<file path="config.mk">
export PLATFORM = asap7
export DESIGN_NAME = atm_keypad_entry
export DESIGN_NICKNAME = d
export VERILOG_FILES = /design/src/rtl/atm_entry_pkg.sv /design/src/rtl/atm_idle_timer.sv /design/src/rtl/atm_keypad_entry.sv
export SDC_FILE = /design/constraint.sdc
export NUM_CORES = 1
export LEC_CHECK = 0
export ABC_AREA = 1
export BUFFER_PORTS_ARGS = -buffer_cell BUFx2_ASAP7_75t_R
export CAP_MARGIN = 30
export CORE_MARGIN = 1.5
export CORE_UTILIZATION = 55
export CORNER = TC
export CTS_CLUSTER_SIZE = 25
export DETAILED_ROUTE_END_ITERATION = 8
export HOLD_SLACK_MARGIN = 6.0
export PLACE_DENSITY = 0.85
export SKIP_CTS_REPAIR_TIMING = 1
export SYNTH_ARGS = -nofsm -noshare
export SYNTH_HDL_FRONTEND = slang
export SYNTH_SLANG_ARGS = --single-unit
</file>
<file path="constraint.sdc">
# times in ps, capacitances in fF
create_clock -name clk -period 640 [get_ports clk]
set_clock_uncertainty 10 [all_clocks]
set_input_delay 128 -clock clk [delete_from_list [all_inputs] [get_ports clk]]
set_output_delay 128 -clock clk [all_outputs]
set_load 1 [all_outputs]
</file>
<file path="src/rtl/atm_entry_pkg.sv">
// ============================================================================
// Module : atm_entry_pkg
// Brief  : Shared key codes, entry-state encoding and operation codes for the
//          ATM keypad front-end. ATM_DISPLAY_MASK_EN adds the BCD helper.
// Rev    : 1.0  initial release
// ============================================================================
`default_nettype none

package atm_entry_pkg;

    localparam logic [3:0] KEY_ENTER  = 4'hA;
    localparam logic [3:0] KEY_CLEAR  = 4'hB;
    localparam logic [3:0] KEY_CANCEL = 4'hC;
    localparam logic [3:0] KEY_LANG   = 4'hD;

    typedef enum logic [2:0] {
        ST_IDLE   = 3'd0,
        ST_ACC    = 3'd1,
        ST_PIN    = 3'd2,
        ST_OP     = 3'd3,
        ST_AMT    = 3'd4,
        ST_NEWPIN = 3'd5,
        ST_REQ    = 3'd6
    } entry_state_t;

    localparam logic [2:0] OP_BALANCE  = 3'd3;
    localparam logic [2:0] OP_WITHDRAW = 3'd4;
    localparam logic [2:0] OP_DEPOSIT  = 3'd5;
    localparam logic [2:0] OP_CHGPIN   = 3'd6;

`ifdef ATM_DISPLAY_MASK_EN
    // Shift-add-3 conversion; field values never exceed 9999.
    function automatic logic [15:0] bin_to_bcd(input logic [13:0] bin);
        logic [29:0] sh;
        sh = {16'd0, bin};
        for (int i = 0; i < 14; i++) begin
            for (int d = 0; d < 4; d++) begin
                if (sh[14+4*d +: 4] >= 4'd5)
                    sh[14+4*d +: 4] = sh[14+4*d +: 4] + 4'd3;
            end
            sh = sh << 1;
        end
        return sh[29:14];
    endfunction
`endif

endpackage

`default_nettype wire

</file>
<file path="src/rtl/atm_idle_timer.sv">
// ============================================================================
// Module : atm_idle_timer
// Brief  : Reloadable down-counter; expire pulses when the count runs out
//          while enabled and not being reloaded.
// Rev    : 1.0  initial release
// ============================================================================
`default_nettype none

module atm_idle_timer #(
    parameter int TIMEOUT_CYCLES = 1000
) (
    input  logic clk,
    input  logic rst,
    input  logic reload,
    input  logic enable,
    output logic expire
);

    localparam int                 c_cnt_w  = $clog2(TIMEOUT_CYCLES + 1);
    localparam logic [c_cnt_w-1:0] c_reload = c_cnt_w'(TIMEOUT_CYCLES);
    localparam logic [c_cnt_w-1:0] c_one    = c_cnt_w'(1);

    logic [c_cnt_w-1:0] r_count;

    always_ff @(posedge clk) begin
        if (!rst) begin
            r_count <= '0;
        end else if (reload) begin
            r_count <= c_reload;
        end else if (enable && (r_count != '0)) begin
            r_count <= r_count - c_one;
        end
    end

    // A reload in the final cycle suppresses the expiry.
    assign expire = enable && !reload && (r_count == c_one);

endmodule

`default_nettype wire

</file>
<file path="src/rtl/atm_keypad_entry.sv">
// ============================================================================
// Module : atm_keypad_entry
// Brief  : Keypad entry FSM assembling ATM transactions onto a valid/ready
//          request port. ATM_DISPLAY_MASK_EN adds the display_bcd output.
// Rev    : 1.0  initial release
// ============================================================================
`default_nettype none

module atm_keypad_entry
    import atm_entry_pkg::*;
#(
    parameter int TIMEOUT_CYCLES = 1000,
    parameter int MAX_ACC        = 10,
    parameter int AMT_DIGITS     = 4
) (
    input  logic        clk,
    input  logic        rst,
    input  logic        key_valid,
    input  logic [3:0]  key_code,
    input  logic        req_ready,
    output logic        req_valid,
    output logic [2:0]  req_operation,
    output logic [3:0]  req_acc_num,
    output logic [13:0] req_pin,
    output logic [13:0] req_amount,
    output logic [13:0] req_new_pin,
    output logic        req_language,
    output logic [2:0]  entry_state,
    output logic [2:0]  digit_count,
    output logic        entry_err,
    output logic        timeout
`ifdef ATM_DISPLAY_MASK_EN
    ,
    output logic [15:0] display_bcd
`endif
);

    localparam logic [13:0] c_max_acc   = 14'(MAX_ACC);
    localparam logic [2:0]  c_amt_limit = 3'(AMT_DIGITS);

    entry_state_t r_state;
    logic [13:0]  r_field;
    logic [2:0]   r_digit_count;
    logic [3:0]   r_acc_num;
    logic [13:0]  r_pin;
    logic [2:0]   r_op;
    logic         r_lang;

    logic [13:0]  w_field_next;
    logic [2:0]   w_limit;
    logic         w_timer_reload;
    logic         w_timer_enable;
    logic         w_expire;

    assign w_field_next   = (r_field * 14'd10) + {10'd0, key_code};
    assign w_timer_reload = key_valid || (r_state == ST_IDLE) || (r_state == ST_REQ);
    assign w_timer_enable = (r_state != ST_IDLE) && (r_state != ST_REQ);

    always_comb begin
        w_limit = 3'd0;
        case (r_state)
            ST_ACC:            w_limit = 3'd2;
            ST_PIN, ST_NEWPIN: w_limit = 3'd4;
            ST_AMT:            w_limit = c_amt_limit;
            default:           w_limit = 3'd0;
        endcase
    end

    atm_idle_timer #(
        .TIMEOUT_CYCLES(TIMEOUT_CYCLES)
    ) u_idle_timer (
        .clk    (clk),
        .rst    (rst),
        .reload (w_timer_reload),
        .enable (w_timer_enable),
        .expire (w_expire)
    );

    always_ff @(posedge clk) begin
        if (!rst) begin
            r_state       <= ST_IDLE;
            r_field       <= '0;
            r_digit_count <= '0;
            r_acc_num     <= '0;
            r_pin         <= '0;
            r_op          <= '0;
            r_lang        <= 1'b0;
            entry_err     <= 1'b0;
            timeout       <= 1'b0;
            req_valid     <= 1'b0;
            req_operation <= '0;
            req_acc_num   <= '0;
            req_pin       <= '0;
            req_amount    <= '0;
            req_new_pin   <= '0;
            req_language  <= 1'b0;
        end else begin
            entry_err <= 1'b0;
            timeout   <= 1'b0;
            if (w_expire) begin
                r_state       <= ST_IDLE;
                timeout       <= 1'b1;
                r_field       <= '0;
                r_digit_count <= '0;
                r_acc_num     <= '0;
                r_pin         <= '0;
                r_op          <= '0;
            end else if (r_state == ST_REQ) begin
                if (req_ready) begin
                    r_state       <= ST_IDLE;
                    req_valid     <= 1'b0;
                    req_operation <= '0;
                    req_acc_num   <= '0;
                    req_pin       <= '0;
                    req_amount    <= '0;
                    req_new_pin   <= '0;
                    req_language  <= 1'b0;
                    r_field       <= '0;
                    r_digit_count <= '0;
                    r_acc_num     <= '0;
                    r_pin         <= '0;
                    r_op          <= '0;
                end
            end else if (key_valid) begin
                if (key_code <= 4'd9) begin
                    if (r_state == ST_IDLE) begin
                        r_state       <= ST_ACC;
                        r_field       <= {10'd0, key_code};
                        r_digit_count <= 3'd1;
                    end else if (r_state == ST_OP) begin
                        r_field       <= {10'd0, key_code};
                        r_digit_count <= 3'd1;
                    end else if (r_digit_count < w_limit) begin
                        r_field       <= w_field_next;
                        r_digit_count <= r_digit_count + 3'd1;
                    end
                end else begin
                    case (key_code)
                        KEY_ENTER: begin
                            case (r_state)
                                ST_ACC: begin
                                    if ((r_field != '0) && (r_field <= c_max_acc)) begin
                                        r_acc_num <= r_field[3:0];
                                        r_state   <= ST_PIN;
                                    end else begin
                                        entry_err <= 1'b1;
                                    end
                                    r_field       <= '0;
                                    r_digit_count <= '0;
                                end
                                ST_PIN: begin
                                    if (r_digit_count == 3'd4) begin
                                        r_pin         <= r_field;
                                        r_state       <= ST_OP;
                                        r_field       <= '0;
                                        r_digit_count <= '0;
                                    end else begin
                                        entry_err <= 1'b1;
                                    end
                                end
                                ST_OP: begin
                                    if (r_field == {11'd0, OP_BALANCE}) begin
                                        r_state       <= ST_REQ;
                                        req_valid     <= 1'b1;
                                        req_operation <= OP_BALANCE;
                                        req_acc_num   <= r_acc_num;
                                        req_pin       <= r_pin;
                                        req_amount    <= '0;
                                        req_new_pin   <= '0;
                                        req_language  <= r_lang;
                                        r_field       <= '0;
                                        r_digit_count <= '0;
                                    end else if ((r_field == {11'd0, OP_WITHDRAW}) ||
                                                 (r_field == {11'd0, OP_DEPOSIT})) begin
                                        r_op          <= r_field[2:0];
                                        r_state       <= ST_AMT;
                                        r_field       <= '0;
                                        r_digit_count <= '0;
                                    end else if (r_field == {11'd0, OP_CHGPIN}) begin
                                        r_op          <= OP_CHGPIN;
                                        r_state       <= ST_NEWPIN;
                                        r_field       <= '0;
                                        r_digit_count <= '0;
                                    end else begin
                                        entry_err <= 1'b1;
                                    end
                                end
                                ST_AMT: begin
                                    if (r_field != '0) begin
                                        r_state       <= ST_REQ;
                                        req_valid     <= 1'b1;
                                        req_operation <= r_op;
                                        req_acc_num   <= r_acc_num;
                                        req_pin       <= r_pin;
                                        req_amount    <= r_field;
                                        req_new_pin   <= '0;
                                        req_language  <= r_lang;
                                        r_field       <= '0;
                                        r_digit_count <= '0;
                                    end else begin
                                        entry_err <= 1'b1;
                                    end
                                end
                                ST_NEWPIN: begin
                                    if ((r_digit_count == 3'd4) && (r_field != r_pin)) begin
                                        r_state       <= ST_REQ;
                                        req_valid     <= 1'b1;
                                        req_operation <= OP_CHGPIN;
                                        req_acc_num   <= r_acc_num;
                                        req_pin       <= r_pin;
                                        req_amount    <= '0;
                                        req_new_pin   <= r_field;
                                        req_language  <= r_lang;
                                    end else begin
                                        entry_err <= 1'b1;
                                    end
                                    r_field       <= '0;
                                    r_digit_count <= '0;
                                end
                                default: ;
                            endcase
                        end
                        KEY_CLEAR: begin
                            if (r_state != ST_IDLE) begin
                                r_field       <= '0;
                                r_digit_count <= '0;
                            end
                        end
                        KEY_CANCEL: begin
                            r_state       <= ST_IDLE;
                            r_field       <= '0;
                            r_digit_count <= '0;
                            r_acc_num     <= '0;
                            r_pin         <= '0;
                            r_op          <= '0;
                        end
                        KEY_LANG: r_lang <= ~r_lang;
                        default: ;
                    endcase
                end
            end
        end
    end

    assign entry_state = r_state;
    assign digit_count = r_digit_count;

`ifdef ATM_DISPLAY_MASK_EN
    // Secret fields show one 0xF nibble per digit instead of the value.
    always_comb begin
        display_bcd = 16'd0;
        if ((r_state == ST_PIN) || (r_state == ST_NEWPIN)) begin
            for (int i = 0; i < 4; i++) begin
                if (3'(i) < r_digit_count)
                    display_bcd[4*i +: 4] = 4'hF;
            end
        end else begin
            display_bcd = bin_to_bcd(r_field);
        end
    end
`endif

endmodule

`default_nettype wire

</file>
==> results of run 1 <==
-- where the power goes --
| group | total [uW] | internal, uW | switching [uW] |
|---|---|---|---|
| Combinational | 69.4 | 29.4 | 40.0 |
| Sequential | 206 | 198 | 7.59 |
| Clock | 123 | 50.4 | 72.1 |
-- state kept, by name (all words and copies together), names as in the netlist --
name,flops
digit_count,3
entry_err,1
entry_state,3
r_acc_num,4
r_field,14
r_lang,1
r_op,3
r_pin,14
req_acc_num,4
req_amount,14
req_language,1
req_new_pin,14
req_operation,3
req_pin,14
req_valid,1
timeout,1
u_idle_timer.r_count,10
-- worst paths after layout --
| path | from | end | slack (ps) | cells past startpoint |
|---|---|---|---|---|
| setup / recovery | r_field[5] | r_field[12] | 116 | 15 |
| hold / removal | req_pin[4] | req_pin[4] | 55 | 2 |
| setup reg to reg | r_field[5] | r_field[12] | 116 | 15 |
| hold reg to reg | req_pin[4] | req_pin[4] | 55 | 2 |
-- logic make-up (layout without fill, tap and decap cells) --
logic type	Yosys count	after routing	synth area share, %
compound gates	235	235	23.6
xor+xnor	34	34	5.19
fa+ha+maj	7	7	1.22
buf+inv	203	244	11.6
flops	105	105	29.2
simple gates	314	314	29.1
-- synthesized netlist by cell type --
cell type,instances
BUFx2,33
DFFHQNx1,105
FAx1,5
NAND3x1,11
NAND2x2,26
OAI22x1,1
NOR2x1,47
NAND2x1,94
OA211x2,15
AND5x1,4
AND2x4,1
AND3x4,1
MAJx2,2
AOI211x1,3
BUFx12f,6
AND3x2,2
OR3x1,12
XOR2x2,15
AND3x1,58
NOR3x1,1
BUFx4f,2
BUFx6f,4
INVx2,12
AND4x1,6
INVx3,1
BUFx3,6
AND2x2,40
INVx1,138
XNOR2x2,19
OAI21x1,18
OR2x2,3
OA21x2,35
AOI21x1,79
AOI22x1,2
NOR2x2,5
AO21x1,80
AO32x1,2
OR4x1,3
INVx4,1
-- area by class of cell --
class                           instances  area share, %
Timing Repair Buffer                   76           5.54
Tap cell                              100           2.63
Clock inverter                          4          0.630
Sequential cell                       105           27.6
Clock buffer                           12           1.39
Inverter                              152           6.23
Multi-Input combinational cell        590           56.0
-- stage by stage --
step	std cells	power (uW)	setup slack, ps	util, %
finish	1039	398	116	59.7
global route	1039	406	86.5	59.7
CTS	1039	397	113	59.7
detailed placement	1023	283	115	58.5
global placement	1022	282	128	58.3
floorplan	898	277	162	-
-- critical path, cell delays in order (launching register included) --
cell	delay (ps)
DFFHQNx1	86
INVx1	34
NAND2x1	27
INVx1	18
FAx1	39
INVx1	30
NAND2x1	21
INVx1	12
AO21x1	23
NOR2x1	19
FAx1	86
INVx1	33
NOR2x2	24
AOI21x1	18
OAI21x1	16
AOI21x1	13
-- routing by layer --
| metal | vias to the layer above | part of all wire [%] | GRT usage, % |
|---|---|---|---|
| M6 | 0 | 0 | 0 |
| M4 | 56 | 9.1 | 2.19 |
| M5 | 0 | 2.2 | 1.52 |
| M7 | - | 0 | 0 |
| M3 | 389 | 50 | 17.3 |
| M1 | 2933 | - | - |
| M2 | 3790 | 38 | 19.4 |
==> run metrics, run 1 <==
Area contributors post-synth DFFHQNx1 29%, AOI21x1 8.8%, NAND2x1 7.8%; YS warnings 1; I/O Buffers 66; commonest non-fill, non-tap cell in the layout INVx1; Tightest Pin Transition 194 ps; design area 111 sq um; WL M4 175 um; final setup vio count 0; Routed WL per cell 1.85 um; Setup TNS 0 ps; Max-cap violations 0; type of the worst setup path reg2reg; VDD IR max 1440 uV; Clock Sinks 105; Placer Congestion 0.555; hold crit path type reg2reg; Layout area overhead 5.72%; CTS root buffer BUFx4; syn_nets 911; Setup crit start kind flip-flop; Max Buffers Root-to-Sink 2; DR WL M3 971 um; Max Fclk 1.91 GHz; Leak 0.107 uW; Pre-antenna DRT Iters 4; first-pass GRT wire length 3170 um; WHS 55.1 ps; sequential area share after synthesis 29.2%; Final nets 947; fillers 954; Critical Path RT 685 ps; layout cell share with drive strength beyond 1 28.9%; post-placement cell area 109 sq um; Total GRT Usage 8.40%; fin crit period 524 ps; initial DRC count 148; Ports 67; TritonCTS clock tree done; CTS Buf Count 9; Post-DP HPWL 1500 um; die area 283 sq um; largest net degree at the start of global routing 53; drc violations 0; RSZ-0062 raised after global routing false; Slew Limit Fails 0; DRT antenna net count 0; H-tree levels 3; run status completed; Mean Syn Cell Area 0.117 sq um; most frequent cells in the layout 137 x INVx1, 105 x DFFHQNx1, 94 x NAND2x1; Arr. time, crit path 569 ps; Initial Utilization 56.5%; DRT M2 WL 734 um; highest net fanout along the worst path 7; GR Overflow Total 0; Ant. Diodes 0; endpoints failing hold 0; via count 7168; Die X 16.8 um; DR vias/cell 6.90; number of global-route vias before repair 6638; clock slew at reported path FFs 34 ps; Netlist cell types 39; Core Rows 50; top-area cell type share of the netlist area 29.2%; Routed WL 1920 um; Register Area 30.6 sq um; synthesis-stage register bit count 105; CP Capture Type flip-flop; Clock Latency Late Sink 69 ps; area of the multi-input gates 62.2 sq um; Core Region 186 sq um; Worst slew margin 39.2%; Power Density 3580 nW/um^2; fin crit share 81.9%; Syn Std Cell Area 105 sq um; Chip Height 16.8 um; Gate Count Post-Synth 898; dominant cell type by area after synthesis DFFHQNx1
No activity file was read; power rests on OpenSTA's default activity.
==> run 2: changes to the inputs <==
- PLACE_DENSITY: 0.85 -> 0.88
- clock period: 640 -> 430 ps (I/O delays scaled with it)
==> run metrics, run 2 (same netlist as run 1, synthesis figures left out) <==
Routed WL per cell 1.89 um (+1.8%); Leak 0.113 uW (+5.8%); Pre-antenna DRT Iters 4 (unchanged); fin crit share 95.2% (+13 points); Initial Utilization 56.5% (unchanged); CTS root buffer BUFx4; DRT antenna net count 0 (unchanged); Worst slew margin 38.7% (-0.48 points); CTS Buf Count 9 (unchanged); Die X 16.8 um (unchanged); initial DRC count 233 (+57%); Clock Sinks 105 (unchanged); Worst R2R Setup Slack 21 ps (-95 ps); first-pass GRT wire length 3250 um (+2.6%); Chip Height 16.8 um (unchanged); Placer Congestion 0.552 (-0.56%); fin crit period 409 ps (-115 ps); hold crit path type in2reg; run status completed; Ports 67 (unchanged); Max Buffers Root-to-Sink 2 (unchanged); Setup crit start kind flip-flop; Final nets 979 (+3.4%); Total GRT Usage 8.63% (+0.23 points); Slew Limit Fails 0 (unchanged); Routed WL 2020 um (+4.8%); CP Capture Type flip-flop; Tightest Pin Transition 196 ps (+1.52 ps); number of global-route vias before repair 6864 (+3.4%); drc violations 0 (unchanged); Core Rows 50 (unchanged); DR WL M3 1040 um (+6.6%); design area 114 sq um (+2.6%); Clock Latency Late Sink 71 ps (+2 ps); Layout area overhead 8.48%; Max Fclk 2.44 GHz (+28%); type of the worst setup path reg2reg; final core utilization 61.3% (+1.6 points); Setup TNS 0 ps (unchanged); die area 283 sq um (unchanged); most frequent cells in the layout 134 x INVx1, 105 x DFFHQNx1, 93 x NAND2x1; Power Density 5270 nW/um^2 (+47%); clock slew at reported path FFs 32 ps (-2 ps); TritonCTS clock tree done; Critical Path RT 474 ps (-212 ps); layout cell share with drive strength beyond 1 31.6% (+2.8 points); endpoints failing hold 0 (unchanged); VDD IR max 2390 uV (+66%); Ant. Diodes 0 (unchanged); RSZ-0062 raised after global routing false; post-placement cell area 111 sq um (+2.0%); WL M4 207 um (+18%); Total Power 600 uW (+51%); DR vias/cell 6.97 (+1.1%); H-tree levels 3 (unchanged); Arr. time, crit path 453 ps (-116 ps); largest net degree at the start of global routing 54 (+1.9%); DRT M2 WL 744 um (+1.4%); GR Overflow Total 0 (unchanged); highest net fanout along the worst path 37 (+30); Post-DP HPWL 1540 um (+2.6%); Core Region 186 sq um (unchanged); I/O Buffers 66 (unchanged); commonest non-fill, non-tap cell in the layout INVx1; Max-cap violations 0 (unchanged); via count 7460 (+4.1%); final setup vio count 0 (unchanged)
run 2: cell types whose count changed in the layout (fill, tap and decap cells not counted), sizes merged:
cell and change:
BUF +31
run 2: path summary, 6_finish.rpt:
| kind | start | end | cells past startpoint |
|---|---|---|---|
| setup / recovery | r_field[4] | req_pin[12] | 11 |
| hold / removal | rst | u_idle_timer.r_count[9] | 2 |
| setup reg to reg | r_field[4] | req_pin[12] | 11 |
| hold reg to reg | req_amount[10] | req_amount[10] | 2 |
run 2: area by class of cell:
class	count	area, sq um
clock inverters	4	0.700
repair buffers	108	8.81
clock buffers	11	1.56
well taps	100	2.92
fillers	919	72.0
multi-input cells	590	62.4
inverters	152	6.95
flip-flops and latches	105	30.6
run 2: through the flow:
step	instances	setup slack (ps)	hold WS, ps
floorplan	898	-37.7	54.3
global placement	1049	17.5	55.5
detailed placement	1049	8.95	55.8
CTS	1064	6.41	32.9
global route	1070	0.986	29.0
finish	1070	20.8	34.3
run 2: critical path, cell delays in order, from the launching register on:
cell	delay, ps
DFFHQNx1	70
BUFx3	28
AND2x4	21
AND3x1	26
AND3x4	30
NAND2x2	13
OAI21x1	28
AND3x1	38
AND3x2	34
BUFx10	39
NAND2x1	21
AOI21x1	13
run 2: routing by layer:
metal  vias up  track usage [%]  share of wire (%)
M5           0             1.09                1.5
M4          44             2.31                 10
M2        3991             19.9                 37
M7           -                0                  0
M1        2995                -                  -
M3         430             18.1                 51
M6           0                0                  0
run 2: report_power, final:
part,switching [uW],internal (uW)
registers,6.33,295
logic,65.6,47.6
clock network,108,78.3
total,179,421
